`config.mk`:
```
export PLATFORM = ihp-sg13g2
export DESIGN_NAME = adr_nibble_rx
export DESIGN_NICKNAME = d
export VERILOG_FILES = /design/src/rtl/adr_nib_pkg.sv /design/src/rtl/adr_nib_unswizzle.sv /design/src/rtl/adr_nibble_rx.sv
export SDC_FILE = /design/constraint.sdc
export NUM_CORES = 1
export LEC_CHECK = 0
export BUFFER_PORTS_ARGS = -buffer_cell sg13g2_buf_4
export CORE_MARGIN = 20
export CORE_UTILIZATION = 30
export CTS_CLUSTER_SIZE = 5
export DETAILED_ROUTE_END_ITERATION = 6
export GPL_TIMING_DRIVEN = 0
export PLACE_DENSITY = 0.49
export SYNTH_ARGS = -nofsm -noshare
export SYNTH_HDL_FRONTEND = slang
export SYNTH_SLANG_ARGS = --single-unit
```
`constraint.sdc`:
```
create_clock -name clk -period 0.9 [get_ports clk]
set_clock_uncertainty 0.05 [all_clocks]
set_input_delay 0.09 -clock clk [delete_from_list [all_inputs] [get_ports clk]]
set_output_delay 0.09 -clock clk [all_outputs]
set_load 0.02 [all_outputs]
```
`src/rtl/adr_nib_pkg.sv`:
```
// Shared types, lane map and unswizzle helper for the address-lane nibble receiver.
// Defining ADR_RX_PARITY_EN adds the CHECK state used by the parity option.
package adr_nib_pkg;

  localparam int NIB_W      = 4;
  localparam int LANE_IDX_W = $clog2(NIB_W);

  typedef logic [NIB_W-1:0][LANE_IDX_W-1:0] lane_map_t;

  // Indexed by logical bit, gives the physical pin that carries it.
  localparam lane_map_t LANE_MAP = {2'd0, 2'd2, 2'd1, 2'd3};

`ifdef ADR_RX_PARITY_EN
  typedef enum logic [1:0] {IDLE, COLLECT, CHECK, HOLD} state_t;
`else
  typedef enum logic [1:0] {IDLE, COLLECT, HOLD} state_t;
`endif

  function automatic logic [NIB_W-1:0] unswizzle(input logic [NIB_W-1:0] nib,
                                                 input lane_map_t        map);
    logic [NIB_W-1:0] d;
    for (int i = 0; i < NIB_W; i++) begin
      d[i] = nib[map[i]];
    end
    return d;
  endfunction

endpackage

```
`src/rtl/adr_nib_unswizzle.sv`:
```
// Combinational lane permutation; the driver side instantiates it with the inverse map.
module adr_nib_unswizzle
  import adr_nib_pkg::*;
#(
  parameter lane_map_t MAP = LANE_MAP
) (
  input  logic [NIB_W-1:0] i_nib,
  output logic [NIB_W-1:0] o_d
);

  assign o_d = unswizzle(i_nib, MAP);

endmodule

```
`src/rtl/adr_nibble_rx.sv`:
```
// Reassembles permuted address nibbles into WORD_W-bit words on a valid/ready output.
// Defining ADR_RX_PARITY_EN adds par_i and an even-parity check before delivery.
module adr_nibble_rx
  import adr_nib_pkg::*;
#(
  parameter int WORD_W    = 16,
  parameter int MSB_FIRST = 1
) (
  input  logic              clk,
  input  logic              rst,
  input  logic [NIB_W-1:0]  nib_i,
  input  logic              nib_vld_i,
  input  logic              nib_sof_i,
`ifdef ADR_RX_PARITY_EN
  input  logic              par_i,
`endif
  output logic              nib_rdy_o,
  output logic [WORD_W-1:0] word_o,
  output logic              word_vld_o,
  input  logic              word_rdy_i,
  output logic              err_o,
  output logic [7:0]        frame_cnt_o
);

  localparam int              NIB_CNT  = WORD_W / NIB_W;
  localparam int              IDX_W    = $clog2(NIB_CNT);
  localparam logic [IDX_W-1:0] LAST_IDX = IDX_W'(NIB_CNT - 1);
  localparam logic [WORD_W-1:0] NIB_MASK = WORD_W'({NIB_W{1'b1}});

  state_t              r_state;
  state_t              w_state_next;
  logic [IDX_W-1:0]    r_idx;
  logic [WORD_W-1:0]   r_word;
  logic                r_err;
  logic [7:0]          r_frame_cnt;
  logic [NIB_W-1:0]    w_d;
  logic                w_accept;
  logic                w_store;
  logic                w_complete;
  logic                w_err_next;
  logic [IDX_W-1:0]    w_pos;
  logic [WORD_W-1:0]   w_base;
  logic [WORD_W-1:0]   w_word_new;
`ifdef ADR_RX_PARITY_EN
  logic                r_par_bad;
`endif

  function automatic logic [WORD_W-1:0] place(input logic [WORD_W-1:0] word,
                                              input logic [NIB_W-1:0]  d,
                                              input logic [IDX_W-1:0]  pos);
    int lo;
    if (MSB_FIRST != 0) lo = WORD_W - NIB_W * (int'(pos) + 1);
    else                lo = NIB_W * int'(pos);
    return (word & ~(NIB_MASK << lo)) | (WORD_W'(d) << lo);
  endfunction

  adr_nib_unswizzle u_unswizzle (
    .i_nib (nib_i),
    .o_d   (w_d)
  );

  assign nib_rdy_o   = !rst && (r_state == IDLE || r_state == COLLECT);
  assign word_vld_o  = (r_state == HOLD);
  assign word_o      = r_word;
  assign err_o       = r_err;
  assign frame_cnt_o = r_frame_cnt;

  assign w_accept   = nib_vld_i && nib_rdy_o;
  // A start-of-frame nibble always restarts at position 0 on a cleared word.
  assign w_pos      = (nib_sof_i || r_state == IDLE) ? '0 : r_idx;
  assign w_base     = (nib_sof_i || r_state == IDLE) ? '0 : r_word;
  assign w_word_new = place(w_base, w_d, w_pos);
  assign w_store    = w_accept && (nib_sof_i || r_state == COLLECT);
  assign w_complete = w_store && (w_pos == LAST_IDX);

  // NOTE: reset is synchronous, so it lives inside the clocked branch, not the sensitivity list.
  always_ff @(posedge clk) begin
    if (rst) r_state <= IDLE;
    else     r_state <= w_state_next;
  end

  // NOTE: every combinational output gets a default first so no path can infer a latch.
  always_comb begin
    w_state_next = r_state;
    w_err_next   = 1'b0;
    case (r_state)
      IDLE: begin
        if (w_accept) begin
          if (nib_sof_i) w_state_next = COLLECT;
          else           w_err_next   = 1'b1;
        end
      end
      COLLECT: begin
        if (w_accept && nib_sof_i) w_err_next = 1'b1;
`ifdef ADR_RX_PARITY_EN
        if (w_complete) w_state_next = CHECK;
`else
        if (w_complete) w_state_next = HOLD;
`endif
      end
`ifdef ADR_RX_PARITY_EN
      CHECK: begin
        if (r_par_bad) begin
          w_err_next   = 1'b1;
          w_state_next = IDLE;
        end else begin
          w_state_next = HOLD;
        end
      end
`endif
      HOLD: begin
        if (word_rdy_i) w_state_next = IDLE;
      end
      default: w_state_next = IDLE;
    endcase
  end

  always_ff @(posedge clk) begin
    if (rst) begin
      r_word      <= '0;
      r_idx       <= '0;
      r_err       <= 1'b0;
      r_frame_cnt <= '0;
    end else begin
      r_err <= w_err_next;
      if (w_store) begin
        r_word <= w_word_new;
        r_idx  <= w_complete ? '0 : w_pos + 1'b1;
      end
      if (word_vld_o && word_rdy_i) r_frame_cnt <= r_frame_cnt + 8'd1;
    end
  end

`ifdef ADR_RX_PARITY_EN
  always_ff @(posedge clk) begin
    if (rst)             r_par_bad <= 1'b0;
    else if (w_complete) r_par_bad <= ((^w_word_new) != par_i);
  end
`endif

endmodule

```
# ---- Word-level counts from Yosys, hierarchy flattened
# Cells that the tools add are included.
dict set report totals {
  register_bits 29
  latchBits 0
  ram_bits 0
  mem_bits_ro 0
  inputBits 9
  out_inout_bits 27
  wordCells 45
  n_memories 0
}
dict set report op_classes {
  add_sub_neg 4
  n_mul 0
  n_div 0
  magnitude_cmp 0
  n_eq_ne 7
  shift 2
  n_mux 12
  bitwise 3
  n_reduce_logical 12
}
# operator count
set ops {}
lappend ops {{4-bit by 32-bit left shift with 16-bit output} 1}
lappend ops {{4-bit by 32-bit left shift with 16-bit output (first input constant)} 1}
lappend ops {{16-bit bitwise AND} 1}
lappend ops {{16-bit two-way mux} 1}
lappend ops {{16-bit NOT} 1}
lappend ops {{16-bit OR} 1}
lappend ops {{2-bit two-way mux} 6}
lappend ops {{8-bit by 1-bit adder with 8-bit output (second input constant)} 1}
lappend ops {{1-bit logical AND} 6}
lappend ops {{2-bit inequality test (second input constant)} 3}
lappend ops {{2-bit case mux with 3 select lines} 1}
lappend ops {{5-bit by 5-bit subtractor with 6-bit output (first input constant)} 1}
lappend ops {{2-bit equality test (second input constant)} 2}
lappend ops {{4-bit AND reduction} 1}
lappend ops {{2-bit by 1-bit adder with 3-bit output (second input constant)} 1}
lappend ops {{1-bit logical OR} 3}
lappend ops {{1-bit two-way mux} 3}
lappend ops {{2-bit by 1-bit adder with 2-bit output (second input constant)} 1}
lappend ops {{2-bit by 1-bit equality test with 1-bit output (second input constant)} 1}
lappend ops {{2-bit logical NOT} 1}
lappend ops {{2-bit by 1-bit inequality test with 1-bit output (second input constant)} 1}
lappend ops {{1-bit case mux with 2 select lines} 1}
lappend ops {{1-bit logical NOT} 1}

# ---- Longest topological paths before layout
# Gate-level depths: netlist (run 1).
dict set report depth {
  ltp_word 9
  ltp_mapped 5
}

# ---- Cells and area by module
# From an unflattened synthesis (run 1), not the netlist that was laid out.
dict set report hier_totals {
  cells_unflattened 156
  hier_area_um2 2583.7
}
# mod instances cells_per_inst area_per_inst_um2
set by_module_without_submodules {}
lappend by_module_without_submodules {adr_nibble_rx 1 152 2554.6}
lappend by_module_without_submodules {adr_nib_unswizzle 1 4 29.0}

# ---- Least setup slack after synthesis (run 1)
# Ideal clock, no wire load.
dict set report synth_timing {
  path_kind {flip-flop to flip-flop}
  from {reg r_state[1]}
  to {reg r_word[12] (netlist: word_o[12])}
  arrival_ps 792
  t_required_ps 728
  path_slack_ps -63
  path_stages_with_launch 6
  synth_period_minus_slack_ps 963
  path_cell_list {dfrbpq_1 -> or2_2 -> inv_4 -> nand2_2 -> a21oi_2 -> mux2_1}
}
# item line
set synth_rtl {}
lappend synth_rtl {{start: declaration} adr_nibble_rx.sv:30} ;# state_t r_state;
lappend synth_rtl {{start signal: assignment} adr_nibble_rx.sv:79} ;# else r_state <= w_state_next;
lappend synth_rtl {{2-bit by 1-bit equality test with 1-bit output / 2-bit logical NOT (equally long branches)} adr_nibble_rx.sv:62} ;# assign nib_rdy_o = !rst && (r_state == IDLE || r_state == COLLECT);
lappend synth_rtl {{1-bit logical OR (*)} adr_nibble_rx.sv:62}
lappend synth_rtl {{1-bit logical AND (*)} adr_nibble_rx.sv:62}
lappend synth_rtl {{named net nib_rdy_o} adr_nibble_rx.sv:17} ;# output logic nib_rdy_o,
lappend synth_rtl {{1-bit logical AND (*)} adr_nibble_rx.sv:68} ;# assign w_accept = nib_vld_i && nib_rdy_o;
lappend synth_rtl {{1-bit logical AND (*)} adr_nibble_rx.sv:73} ;# assign w_store = w_accept && (nib_sof_i || r_state == COLLECT);
lappend synth_rtl {{end signal: assignment} adr_nibble_rx.sv:127} ;# r_word <= w_word_new;
lappend synth_rtl {{end: declaration} adr_nibble_rx.sv:33} ;# logic [WORD_W-1:0] r_word;
# Mark *: on every way through the listed nets, which the timed path passes. The rest lies on a longest branch.
# A chain may end at the register's enable or synchronous reset.

# ---- Worst setup path in the final report (run 1)
dict set report layout_timing {
  from {reg r_state[1]}
  to {reg r_word[14] (netlist: word_o[14])}
}
dict set report layout_between {
  elab_chain_cells 9
}
# item line
set layout_rtl {}
lappend layout_rtl {{2-bit logical NOT} {adr_nibble_rx.sv:62, adr_nibble_rx.sv:70, adr_nibble_rx.sv:71}}
lappend layout_rtl {{1-bit logical OR} {adr_nibble_rx.sv:70, adr_nibble_rx.sv:71}}
lappend layout_rtl {{2-bit two-way mux} adr_nibble_rx.sv:70} ;# assign w_pos = (nib_sof_i || r_state == IDLE) ? '0 : r_idx;
lappend layout_rtl {{2-bit by 1-bit adder with 3-bit output} adr_nibble_rx.sv:52} ;# if (MSB_FIRST != 0) lo = WORD_W - NIB_W * (int'(pos) + 1);
lappend layout_rtl {{5-bit by 5-bit subtractor with 6-bit output} adr_nibble_rx.sv:52}
lappend layout_rtl {{4-bit by 32-bit left shift with 16-bit output} adr_nibble_rx.sv:54} ;# return (word & ~(NIB_MASK << lo)) | (WORD_W'(d) << lo);
lappend layout_rtl {{16-bit NOT} adr_nibble_rx.sv:54}
lappend layout_rtl {{16-bit bitwise AND} adr_nibble_rx.sv:54}
lappend layout_rtl {{16-bit OR} adr_nibble_rx.sv:54}
# Parallel ways exist; a longest one is shown, timed or not.

==> results of run 1 <==
-- through the flow --
step	utilization (%)	setup slack, ps	hold slack [ps]	instance area [um^2]
CTS	48.6	-115	2.03	3870
detailed placement	41.8	-410	226	3330
global route	50.3	-178	5.14	4010
floorplan	-	-51.8	136	2790
finish	50.3	-136	8.52	4010
global placement	41.3	-192	224	3290
-- repair_timing --
action | CTS | global route
resized for setup | 21 | 16
endpoints found under the hold margin | 5 | 0
endpoints found under the setup margin | 24 | 29
hold buffers | 3 | 0
pin swaps | 15 | 10
setup buffers | 23 | 3
-- synthesized netlist by cell type, types with 2 or more instances --
| cell | number | area (um^2) |
|---|---|---|
| dfrbpq_1 | 29 | 1420 |
| inv_1 | 17 | 92.5 |
| nand2_1 | 17 | 123 |
| o21ai_1 | 15 | 136 |
| nor2_1 | 13 | 94.3 |
| a21oi_1 | 9 | 81.6 |
| nor2b_1 | 6 | 54.4 |
| xnor2_1 | 6 | 87.1 |
| nand2b_1 | 5 | 45.4 |
| mux2_1 | 4 | 72.6 |
| nor4_1 | 4 | 43.5 |
| and2_1 | 3 | 27.2 |
| buf_1 | 3 | 21.8 |
| nand3_1 | 3 | 27.2 |
| nand3b_1 | 2 | 25.4 |
| nor3_1 | 2 | 18.1 |
| xor2_1 | 2 | 29.0 |
-- layout make-up --
type | count | share of cell area, %
Buffer | 5 | 1.54
Clock buffer | 13 | 3.98
Clock inverter | 3 | 0.407
Inverter | 18 | 2.58
Multi-Input combinational cell | 99 | 26.5
Sequential cell | 29 | 35.7
Tie cell | 29 | 5.25
Timing Repair Buffer | 68 | 24.0
-- power by group --
group | switching, W | total, W | internal (W)
Combinational | 0.000106 | 0.000229 | 0.000123
Clock | 0.000337 | 0.000762 | 0.000425
Sequential | 0.00000937 | 0.00178 | 0.00177
-- worst min-delay path by stage --
stage	startpoint	endpoint	slack (ps)
after floorplan	nib_i[3]	word_o[0]	140
after global placement	nib_i[3]	word_o[0]	220
after detailed placement	nib_i[2]	word_o[6]	230
after CTS	nib_i[1]	word_o[5]	2
after global routing	nib_i[1]	word_o[5]	5
final	nib_i[1]	word_o[5]	9
-- worst max-delay path, cell delays in order (launching register included) --
cell and delay, ps:
dfrbpq_2 190, or2_2 170, inv_4 40, nand2_2 60, buf_8 90, a21oi_2 130, mux2_1 190
-- flip-flops by register name (all words and copies together), names as in the netlist --
register,cells
r_state,2
err_o,1
word_o,16
frame_cnt_o,8
r_idx,2
-- layer usage --
layer | routed length (um) | global-route usage, % | share of wire (%)
Metal5 | 0 | 0 | 0
Metal4 | 143 | 0 | 2.5
Metal3 | 2440 | 7.20 | 43
Metal2 | 3120 | 12.1 | 55
-- cell families after synthesis --
family / Yosys count
simple gates: 60
flops: 29
compound gates: 27
buf+inv: 23
xor+xnor: 8
mux: 4
other cells: 1
==> impl_metrics.csv, run 1 <==
group,metric,value,unit
floorplan,die_h,132,um
clocking,clock_path_buffers,2,
worst_setup_path,cp.arrival,1080,ps
logic_synthesis,ys_seq_area_share,55.6,%
cells_and_area,final_net_count,268,
pwr,power.density,691,nW/um^2
route,dr.first_iter.drc_count,60,
logic_synthesis,ys_types,29,
cells_and_area,multiInputGateArea,1060,um^2
placement,gp_congestion,0.505,
route,drc_errors,0,
worst_setup_path,endpoint_kind,"flip-flop",
logic_synthesis,synth-seq-cells,29,
timing,fmax,966,MHz
pwr,total_power,0.00277,W
logic_synthesis,syn_area,2550,um^2
logic_synthesis,synthCells,152,
worst_setup_path,critPathKind,"flip-flop to flip-flop",
timing,period_share,115,%
placement,placed_cells,220,
route,drt-total-wl,5.70,mm
floorplan,dieArea,17500,um^2
run_status,status,"finished, violations left",
floorplan,tap-cell-count,0,
hold_path,hold_path_class,"primary input to flip-flop",
logic_synthesis,synth_xor_xnor_area_share,4.55,%
worst_setup_path,startpoint,"r_state[1]",
route,final_antenna_net_count,0,
clocking,root_buffer,"buf_4",
timing,max_slew_margin,91.6,%
timing,hold_violations,0,
cells_and_area,drive_above_1_share,33.0,%
floorplan,initial_core_util,32.1,%
floorplan,pin_count,36,
worst_setup_path,r2r-end,"word_o[14]",
worst_setup_path,crit_path_end,"word_o[14]",
global_routing,grt_util_all_layers,4.67,%
hold_path,min_path_cells,3,
run_status,violations,"negative setup slack",
logic_synthesis,ys.flop_type,"dfrbpq_1",
route,vias,1295,
global_routing,grt_max_degree,9,
logic_synthesis,synth_compound_area_share,10.1,%
route,wl_per_cell,21.6,um
timing,period_minus_slack,1040,ps
global_routing,grt-ovfl-total,0,
timing,drv_fanout,0,
logic_synthesis,synth_comb_area_leader,"simple AND/OR/NAND/NOR gates",
cells_and_area,final-seq-area,1430,um^2
pwr,leakage,276,nW
clocking,cts_sinks,29,
cells_and_area,mostFrequentLayoutCells,"buf_4, tiehi, dfrbpq_1",
clocking,numCtsBuffers,9,
clocking,cts_tree,"built",
route,drt-vias-per-instance,4.91,
global_routing,grt_pass1_wl,8.73,mm
pwr,peakVddDrop,0.00580,V
floorplan,die_w,132,um
global_routing,antenna_found_initial,0,
floorplan,rows,23,
logic_synthesis,synth_mux_area_share,2.84,%
placement,port_buffers,35,
worst_setup_path,ff2ff_path_depth,6,
worst_setup_path,path_max_fanout,4,
worst_setup_path,reg2reg_slack,-140,ps
worst_setup_path,required,950,ps
cells_and_area,layout_commonest_cell,"buf_4",
route,firstDrtPassIters,4,
worst_setup_path,r2r_start,"r_state[1]",
flow_run,cap_violations,0,
cells_and_area,fillers,456,
logic_synthesis,avgSynthCellArea,16.8,um^2
timing,rsz0062_at_grt,"true",
clocking,clk-insertion-delay-late,220,ps
timing,setup_tns,-2090,ps
clocking,cts_max_level,3,
timing,slew_viol_final,0,
logic_synthesis,ys.warnings.count,1,
cells_and_area,diodes,0,
cells_and_area,post_layout_nonfiller_instances,264,
placement,dp_hpwl,4.04,mm
timing,worst_pin_slew,210,ps
global_routing,grt_pass1_vias,1372,
logic_synthesis,synthSimpleGateAreaFrac,20.5,%
timing,setup_violations,23,
cells_and_area,area_growth,56.9,%
floorplan,core,7970,um^2
timing,final.setup.worst_slack,-136,ps
clocking,clkTransAtPathRegs,40,ps
worst_setup_path,critPathLaunchType,"flip-flop",
No activity file was read; power rests on OpenSTA's default activity.
==> run 2: changes to the inputs <==
--- a/config.mk
+++ b/config.mk
@@ -11,7 +11,7 @@
 export CTS_CLUSTER_SIZE = 5
 export DETAILED_ROUTE_END_ITERATION = 6
 export GPL_TIMING_DRIVEN = 0
-export PLACE_DENSITY = 0.49
+export PLACE_DENSITY = 0.47
 export SYNTH_ARGS = -nofsm -noshare
 export SYNTH_HDL_FRONTEND = slang
 export SYNTH_SLANG_ARGS = --single-unit
==> constraint.sdc (replaced) <==
create_clock -name clk -period 1.1 [get_ports clk]
set_clock_uncertainty 0.05 [all_clocks]
set_input_delay 0.11 -clock clk [delete_from_list [all_inputs] [get_ports clk]]
set_output_delay 0.11 -clock clk [all_outputs]
set_load 0.02 [all_outputs]
==> run 2 against run 1 <==
  * The flow now finishes without violations
  * Flip-flop and latch count is the same
  * Wire length shrank 3.5%
  * Count of clock-buffer cells in the layout shrank 4
  * Combinational power shrank 38%
  * Cell count shrank 9.1%
  * Maximum frequency is essentially flat
  * Cell area shrank 10%
  * Critical path depth is the same
  * Sequential power shrank 19%
==> impl_metrics.csv, run 2 (synthesis gave the netlist of run 1 again) <==
group,metric,value,unit
clocking,cts_sinks,29,
placement,gp_congestion,0.495,
floorplan,core,7970,um^2
worst_setup_path,cp.arrival,1090,ps
worst_setup_path,ff2ff_path_depth,6,
placement,placed_cells,220,
timing,setup_violations,0,
hold_path,min_path_cells,3,
timing,period_minus_slack,1040,ps
global_routing,grt_max_degree,9,
worst_setup_path,required,1150,ps
global_routing,grt_pass1_vias,1259,
placement,dpl_cell_area,3300,um^2
floorplan,initial_core_util,32.1,%
cells_and_area,final_net_count,248,
cells_and_area,largest_reg_flops,16,
flow_run,cap_violations,0,
floorplan,pin_count,36,
worst_setup_path,endpoint_kind,"flip-flop",
floorplan,tap-cell-count,0,
placement,dp_hpwl,4.22,mm
cells_and_area,post_layout_nonfiller_instances,240,
timing,slew_viol_final,0,
clocking,hold_buffers,0,
floorplan,rows,23,
timing,max_slew_margin,92.4,%
cells_and_area,layout_commonest_cell,"buf_4",
hold_path,min_from,"nib_i[3]",
global_routing,grt-ovfl-total,0,
placement,port_buffers,35,
cells_and_area,final_util,45.0,%
worst_setup_path,path_max_fanout,8,
global_routing,grt_util_all_layers,4.53,%
pwr,power.density,602,nW/um^2
timing,fmax,965,MHz
route,wl_per_cell,22.9,um
clocking,numCtsBuffers,9,
route,firstDrtPassIters,4,
hold_path,hold_path_class,"primary input to flip-flop",
timing,fin_hold_ws,23.8,ps
global_routing,grt_pass1_wl,8.45,mm
worst_setup_path,r2r_start,"r_state[1]",
hold_path,hold_end,"word_o[0]",
worst_setup_path,critPathKind,"flip-flop to flip-flop",
pwr,leakage,293,nW
route,vias,1180,
route,drt-total-wl,5.50,mm
cells_and_area,final_area,3590,um^2
cells_and_area,fillers,485,
timing,hold_violations,0,
route,final_antenna_net_count,0,
route,drc_errors,0,
floorplan,die_h,132,um
timing,worst_pin_slew,190,ps
floorplan,dieArea,17500,um^2
worst_setup_path,reg2reg_slack,60,ps
clocking,cts_tree,"built",
clocking,clock_path_buffers,2,
cells_and_area,drive_above_1_share,27.1,%
clocking,cts_max_level,3,
clocking,clkTransAtPathRegs,40,ps
route,drt-vias-per-instance,4.92,
route,dr.first_iter.drc_count,71,
worst_setup_path,critPathLaunchType,"flip-flop",
timing,period_share,94.2,%
cells_and_area,diodes,0,
worst_setup_path,r2r-end,"word_o[13]",
timing,drv_fanout,0,
clocking,clk-insertion-delay-late,220,ps
cells_and_area,area_growth,40.5,%
floorplan,die_w,132,um
cells_and_area,mostFrequentLayoutCells,"buf_4, tiehi, dfrbpq_1",
run_status,status,"completed",
global_routing,antenna_found_initial,0,
pwr,peakVddDrop,0.00664,V
clocking,root_buffer,"buf_4",
-- run 2: changes by cell type in the layout (fill, tap and decap cells not counted), moves of 3 or more --
cell	delta
dfrbpq_1	+4
buf_1	-13
dlygate4sd3_1	-3
dfrbpq_2	-4
buf_8	-8
-- run 2: final cells by class --
cell class | instances | area (um^2) | share of cell area, %
flip-flops and latches | 29 | 1420 | 39.7
multi-input cells | 99 | 1010 | 28.1
repair buffers | 48 | 642 | 17.9
tie cells | 29 | 210 | 5.86
clock buffers | 9 | 131 | 3.64
inverters | 18 | 103 | 2.88
plain buffers | 5 | 54.4 | 1.52
clock inverters | 3 | 16.3 | 0.455
-- run 2: worst max path at each step --
| stage | start | endpoint | depth (start not counted) |
|---|---|---|---|
| 6_report | r_state[1] | word_o[13] | 6 |
| 5_1_grt | r_state[1] | word_o[8] | 6 |
| 4_1_cts | r_state[1] | word_o[13] | 6 |
| 3_5_place_dp | r_state[0] | word_o[2] | 6 |
| 3_3_place_gp | r_state[0] | word_o[2] | 5 |
| 2_1_floorplan | r_state[1] | word_o[12] | 5 |
-- run 2: timing repair --
action,CTS,global route
setup buffers,3,5
pin swaps,4,5
endpoints found under the setup margin,13,15
hold endpoints to repair,0,0
resized for setup,6,5
-- run 2: report_power, final --
| part | switching, W | internal [W] |
|---|---|---|
| clock | 0.000257 | 0.000306 |
| sequential | 0.00000813 | 0.00145 |
| combinational | 0.0000767 | 0.0000656 |
| total | 0.000342 | 0.00182 |
-- run 2: critical path, stage by stage, from the launching register on --
cell      delay [ps]
dfrbpq_2         190
or2_2            150
inv_4             30
nand2_2           60
buf_8             90
a21oi_2          140
mux2_1           200
-- run 2: metal layers --
metal	wire [um]	GRT usage, %	up-vias
Metal1	-	-	663
Metal2	2990	11.5	513
Metal3	2490	7.18	4
Metal4	21	0	0
Metal5	0	0	-
-- run 2: metrics by stage --
| stage | power (W) | setup WS [ps] | TNS (ps) |
|---|---|---|---|
| after floorplan | 0.00154 | 137 | 0 |
| after global placement | 0.00159 | -9.68 | -16.0 |
| after detailed placement | 0.00160 | -191 | -1640 |
| after CTS | 0.00217 | 5.90 | 0 |
| after global routing | 0.00224 | -7.88 | -13.5 |
| final | 0.00216 | 63.5 | 0 |
==> run 3: changes to the inputs <==
--- a/config.mk
+++ b/config.mk
@@ -14,4 +14,5 @@
 export PLACE_DENSITY = 0.47
 export SYNTH_ARGS = -nofsm -noshare
 export SYNTH_HDL_FRONTEND = slang
+export SYNTH_HIERARCHICAL = 1
 export SYNTH_SLANG_ARGS = --single-unit
==> run 3 against run 2 <==
  * Non-clock buffer count is the same
  * Count of clock-buffer cells in the layout is the same
  * Critical path depth is the same
  * Combinational power shrank 4%
  * Utilization shrank 0.96 points
  * Cell area shrank 1.1%
  * Highest routed layer unchanged
==> impl_metrics.csv, run 3 <==
group,metric,value,unit
global_routing,grt_max_degree,9,
logic_synthesis,synthCells,156,
worst_setup_path,reg2reg_slack,50,ps
worst_setup_path,r2r_start,"r_state[1]",
worst_setup_path,path_max_fanout,5,
clocking,clock_path_buffers,2,
clocking,clkTransAtPathRegs,40,ps
logic_synthesis,synth-seq-cells,29,
worst_setup_path,critPathLaunchType,"flip-flop",
cells_and_area,drive_above_1_share,24.2,%
placement,gp_congestion,0.491,
cells_and_area,layout_commonest_cell,"buf_4",
hold_path,hold_end,"word_o[5]",
clocking,clk-insertion-delay-late,220,ps
global_routing,grt_util_all_layers,4.53,%
cells_and_area,multiInputGateArea,1010,um^2
hold_path,min_from,"nib_i[1]",
placement,dp_hpwl,4.17,mm
floorplan,die_w,133,um
timing,worst_pin_slew,220,ps
placement,pre_cts_ws,-121,ps
floorplan,pin_count,36,
worst_setup_path,critPathKind,"flip-flop to flip-flop",
cells_and_area,fillers,523,
worst_setup_path,r2r-end,"word_o[12]",
clocking,cts_tree,"built",
cells_and_area,final-seq-area,1420,um^2
timing,slew_viol_final,0,
logic_synthesis,synth_most_common_cell,"dfrbpq_1",
hold_path,hold_path_class,"primary input to flip-flop",
timing,rsz0062_at_grt,"true",
global_routing,grt_pass1_wl,8.48,mm
floorplan,rows,23,
logic_synthesis,syn_area,2580,um^2
route,final_antenna_net_count,0,
placement,port_buffers,31,
route,drt-vias-per-instance,4.98,
timing,setup_violations,0,
logic_synthesis,avgSynthCellArea,16.6,um^2
pwr,peakVddDrop,0.00593,V
clocking,cts_max_level,3,
timing,final.setup.worst_slack,55.0,ps
route,wl_per_cell,22.2,um
clocking,numCtsBuffers,9,
flow_run,cap_violations,0,
route,drc_errors,0,
worst_setup_path,ff2ff_path_depth,6,
global_routing,antenna_found_initial,0,
timing,drv_fanout,0,
route,vias,1195,
worst_setup_path,slowest_delay,200,ps
pwr,leakage,294,nW
worst_setup_path,cp_slowest_cell,"dfrbpq_2",
cells_and_area,mostFrequentLayoutCells,"buf_4, tiehi, dfrbpq_1",
global_routing,grt_pass1_vias,1320,
worst_setup_path,endpoint_kind,"flip-flop",
route,dr.first_iter.drc_count,81,
global_routing,grt-ovfl-total,0,
worst_setup_path,required,1150,ps
timing,max_slew_margin,91.2,%
logic_synthesis,synthTopCellsByArea,"dfrbpq_1, o21ai_1, nand2_1",
cells_and_area,diodes,0,
logic_synthesis,ys.warnings.count,4,
worst_setup_path,cp.arrival,1100,ps
clocking,cts_sinks,29,
pwr,power.density,612,nW/um^2
worst_setup_path,crit_path_cell_trace,"or2_2 -> inv_4 -> nand2_2 -> buf_8 -> a21oi_2 -> mux2_1",
floorplan,initial_core_util,32.1,%
timing,period_share,95.0,%
cells_and_area,largest_reg_flops,16,
floorplan,core,8050,um^2
logic_synthesis,ys_seq_area_share,55.0,%
route,drt-total-wl,5.34,mm
run_status,status,"completed",
logic_synthesis,synth_top_area_cell,"dfrbpq_1",
timing,fmax,957,MHz
timing,hold_violations,0,
timing,period_minus_slack,1050,ps
pwr,total_power,0.00217,W
route,firstDrtPassIters,4,
cells_and_area,final_net_count,248,
cells_and_area,area_growth,37.4,%
floorplan,tap-cell-count,0,
logic_synthesis,ys.flop_type,"dfrbpq_1",
hold_path,min_path_cells,3,
floorplan,die_h,133,um
clocking,root_buffer,"buf_4",
logic_synthesis,synth_top_cells_by_count,"dfrbpq_1, inv_1, nand2_1",
logic_synthesis,ys_types,29,
logic_synthesis,synth_top_area_share,55.0,%
floorplan,dieArea,17600,um^2
[run 3: cell types whose count changed after synthesis]
| cell | change |
|---|---|
| buf_1 | +4 |
[run 3: cell families after synthesis]
group,Yosys count,share of synthesized area (%)
xor gates and xnor gates,8,4.49
DFF,29,55.0
buffers and inverters,27,7.23
muxes,4,2.81
AOI/OAI and AO/OA,27,9.97
and+or+nand+nor,60,20.2
other,1,0.281
[run 3: worst max path at each step]
| stage | startpoint | endpoint | slack [ps] | cells after the start |
|---|---|---|---|---|
| floorplan | r_state[1] | word_o[12] | 140 | 5 |
| global placement | r_state[1] | word_o[12] | 20 | 5 |
| detailed placement | r_state[0] | word_o[6] | -120 | 6 |
| CTS | r_state[1] | word_o[15] | 0.3 | 6 |
| global route | r_state[1] | word_o[15] | -10 | 6 |
| finish | r_state[1] | word_o[12] | 50 | 6 |
[run 3: metal layers]
| metal | vias up | GRT usage (%) | wire length, um |
|---|---|---|---|
| Metal1 | 667 | - | - |
| Metal5 | - | 0 | 0 |
| Metal4 | 0 | 0 | 23 |
| Metal3 | 6 | 7.12 | 2430 |
| Metal2 | 522 | 11.5 | 2890 |
[run 3: repair_timing]
action,CTS,global route
pin swaps,5,9
setup buffers,0,8
hold endpoints to repair,0,0
resized for setup,6,5
setup endpoints to repair,13,15
hold buffers,0,0
[run 3: worst max-delay path, delay by kind of cell (launching register included)]
kind                   cells  cell delay [ps]
DFF                        1              200
buffers and inverters      2              120
muxes                      1              200
and+or+nand+nor            2              220
AOI/OAI and AO/OA          1              140
[run 3: through the flow]
stage | util [%] | TNS [ps] | instances | hold slack (ps) | instance area [um^2]
2_1_floorplan | - | 0 | 184 | 196 | 2790
3_3_place_gp | 40.2 | 0 | 215 | 243 | 3240
3_5_place_dp | 40.6 | -1280 | 220 | 248 | 3270
4_1_cts | 42.9 | 0 | 232 | 48.5 | 3450
5_1_grt | 44.1 | -21.9 | 240 | 40.4 | 3550
6_report | 44.1 | 0 | 240 | 56.1 | 3550
[run 3: where the power goes]
part / switching [W] / total, W / internal, W
combinational: 0.0000760 / 0.000137 / 0.0000609
clock: 0.000273 / 0.000580 / 0.000307
sequential: 0.00000870 / 0.00145 / 0.00145
[run 3: cell type report]
class | instances | area share (%)
tie | 29 | 5.93
buffer | 9 | 2.35
sequential | 29 | 40.1
inverter | 18 | 2.91
clock inverter | 3 | 0.460
multi-input combinational | 99 | 28.4
clock buffer | 9 | 3.68
timing repair buffer | 44 | 16.2
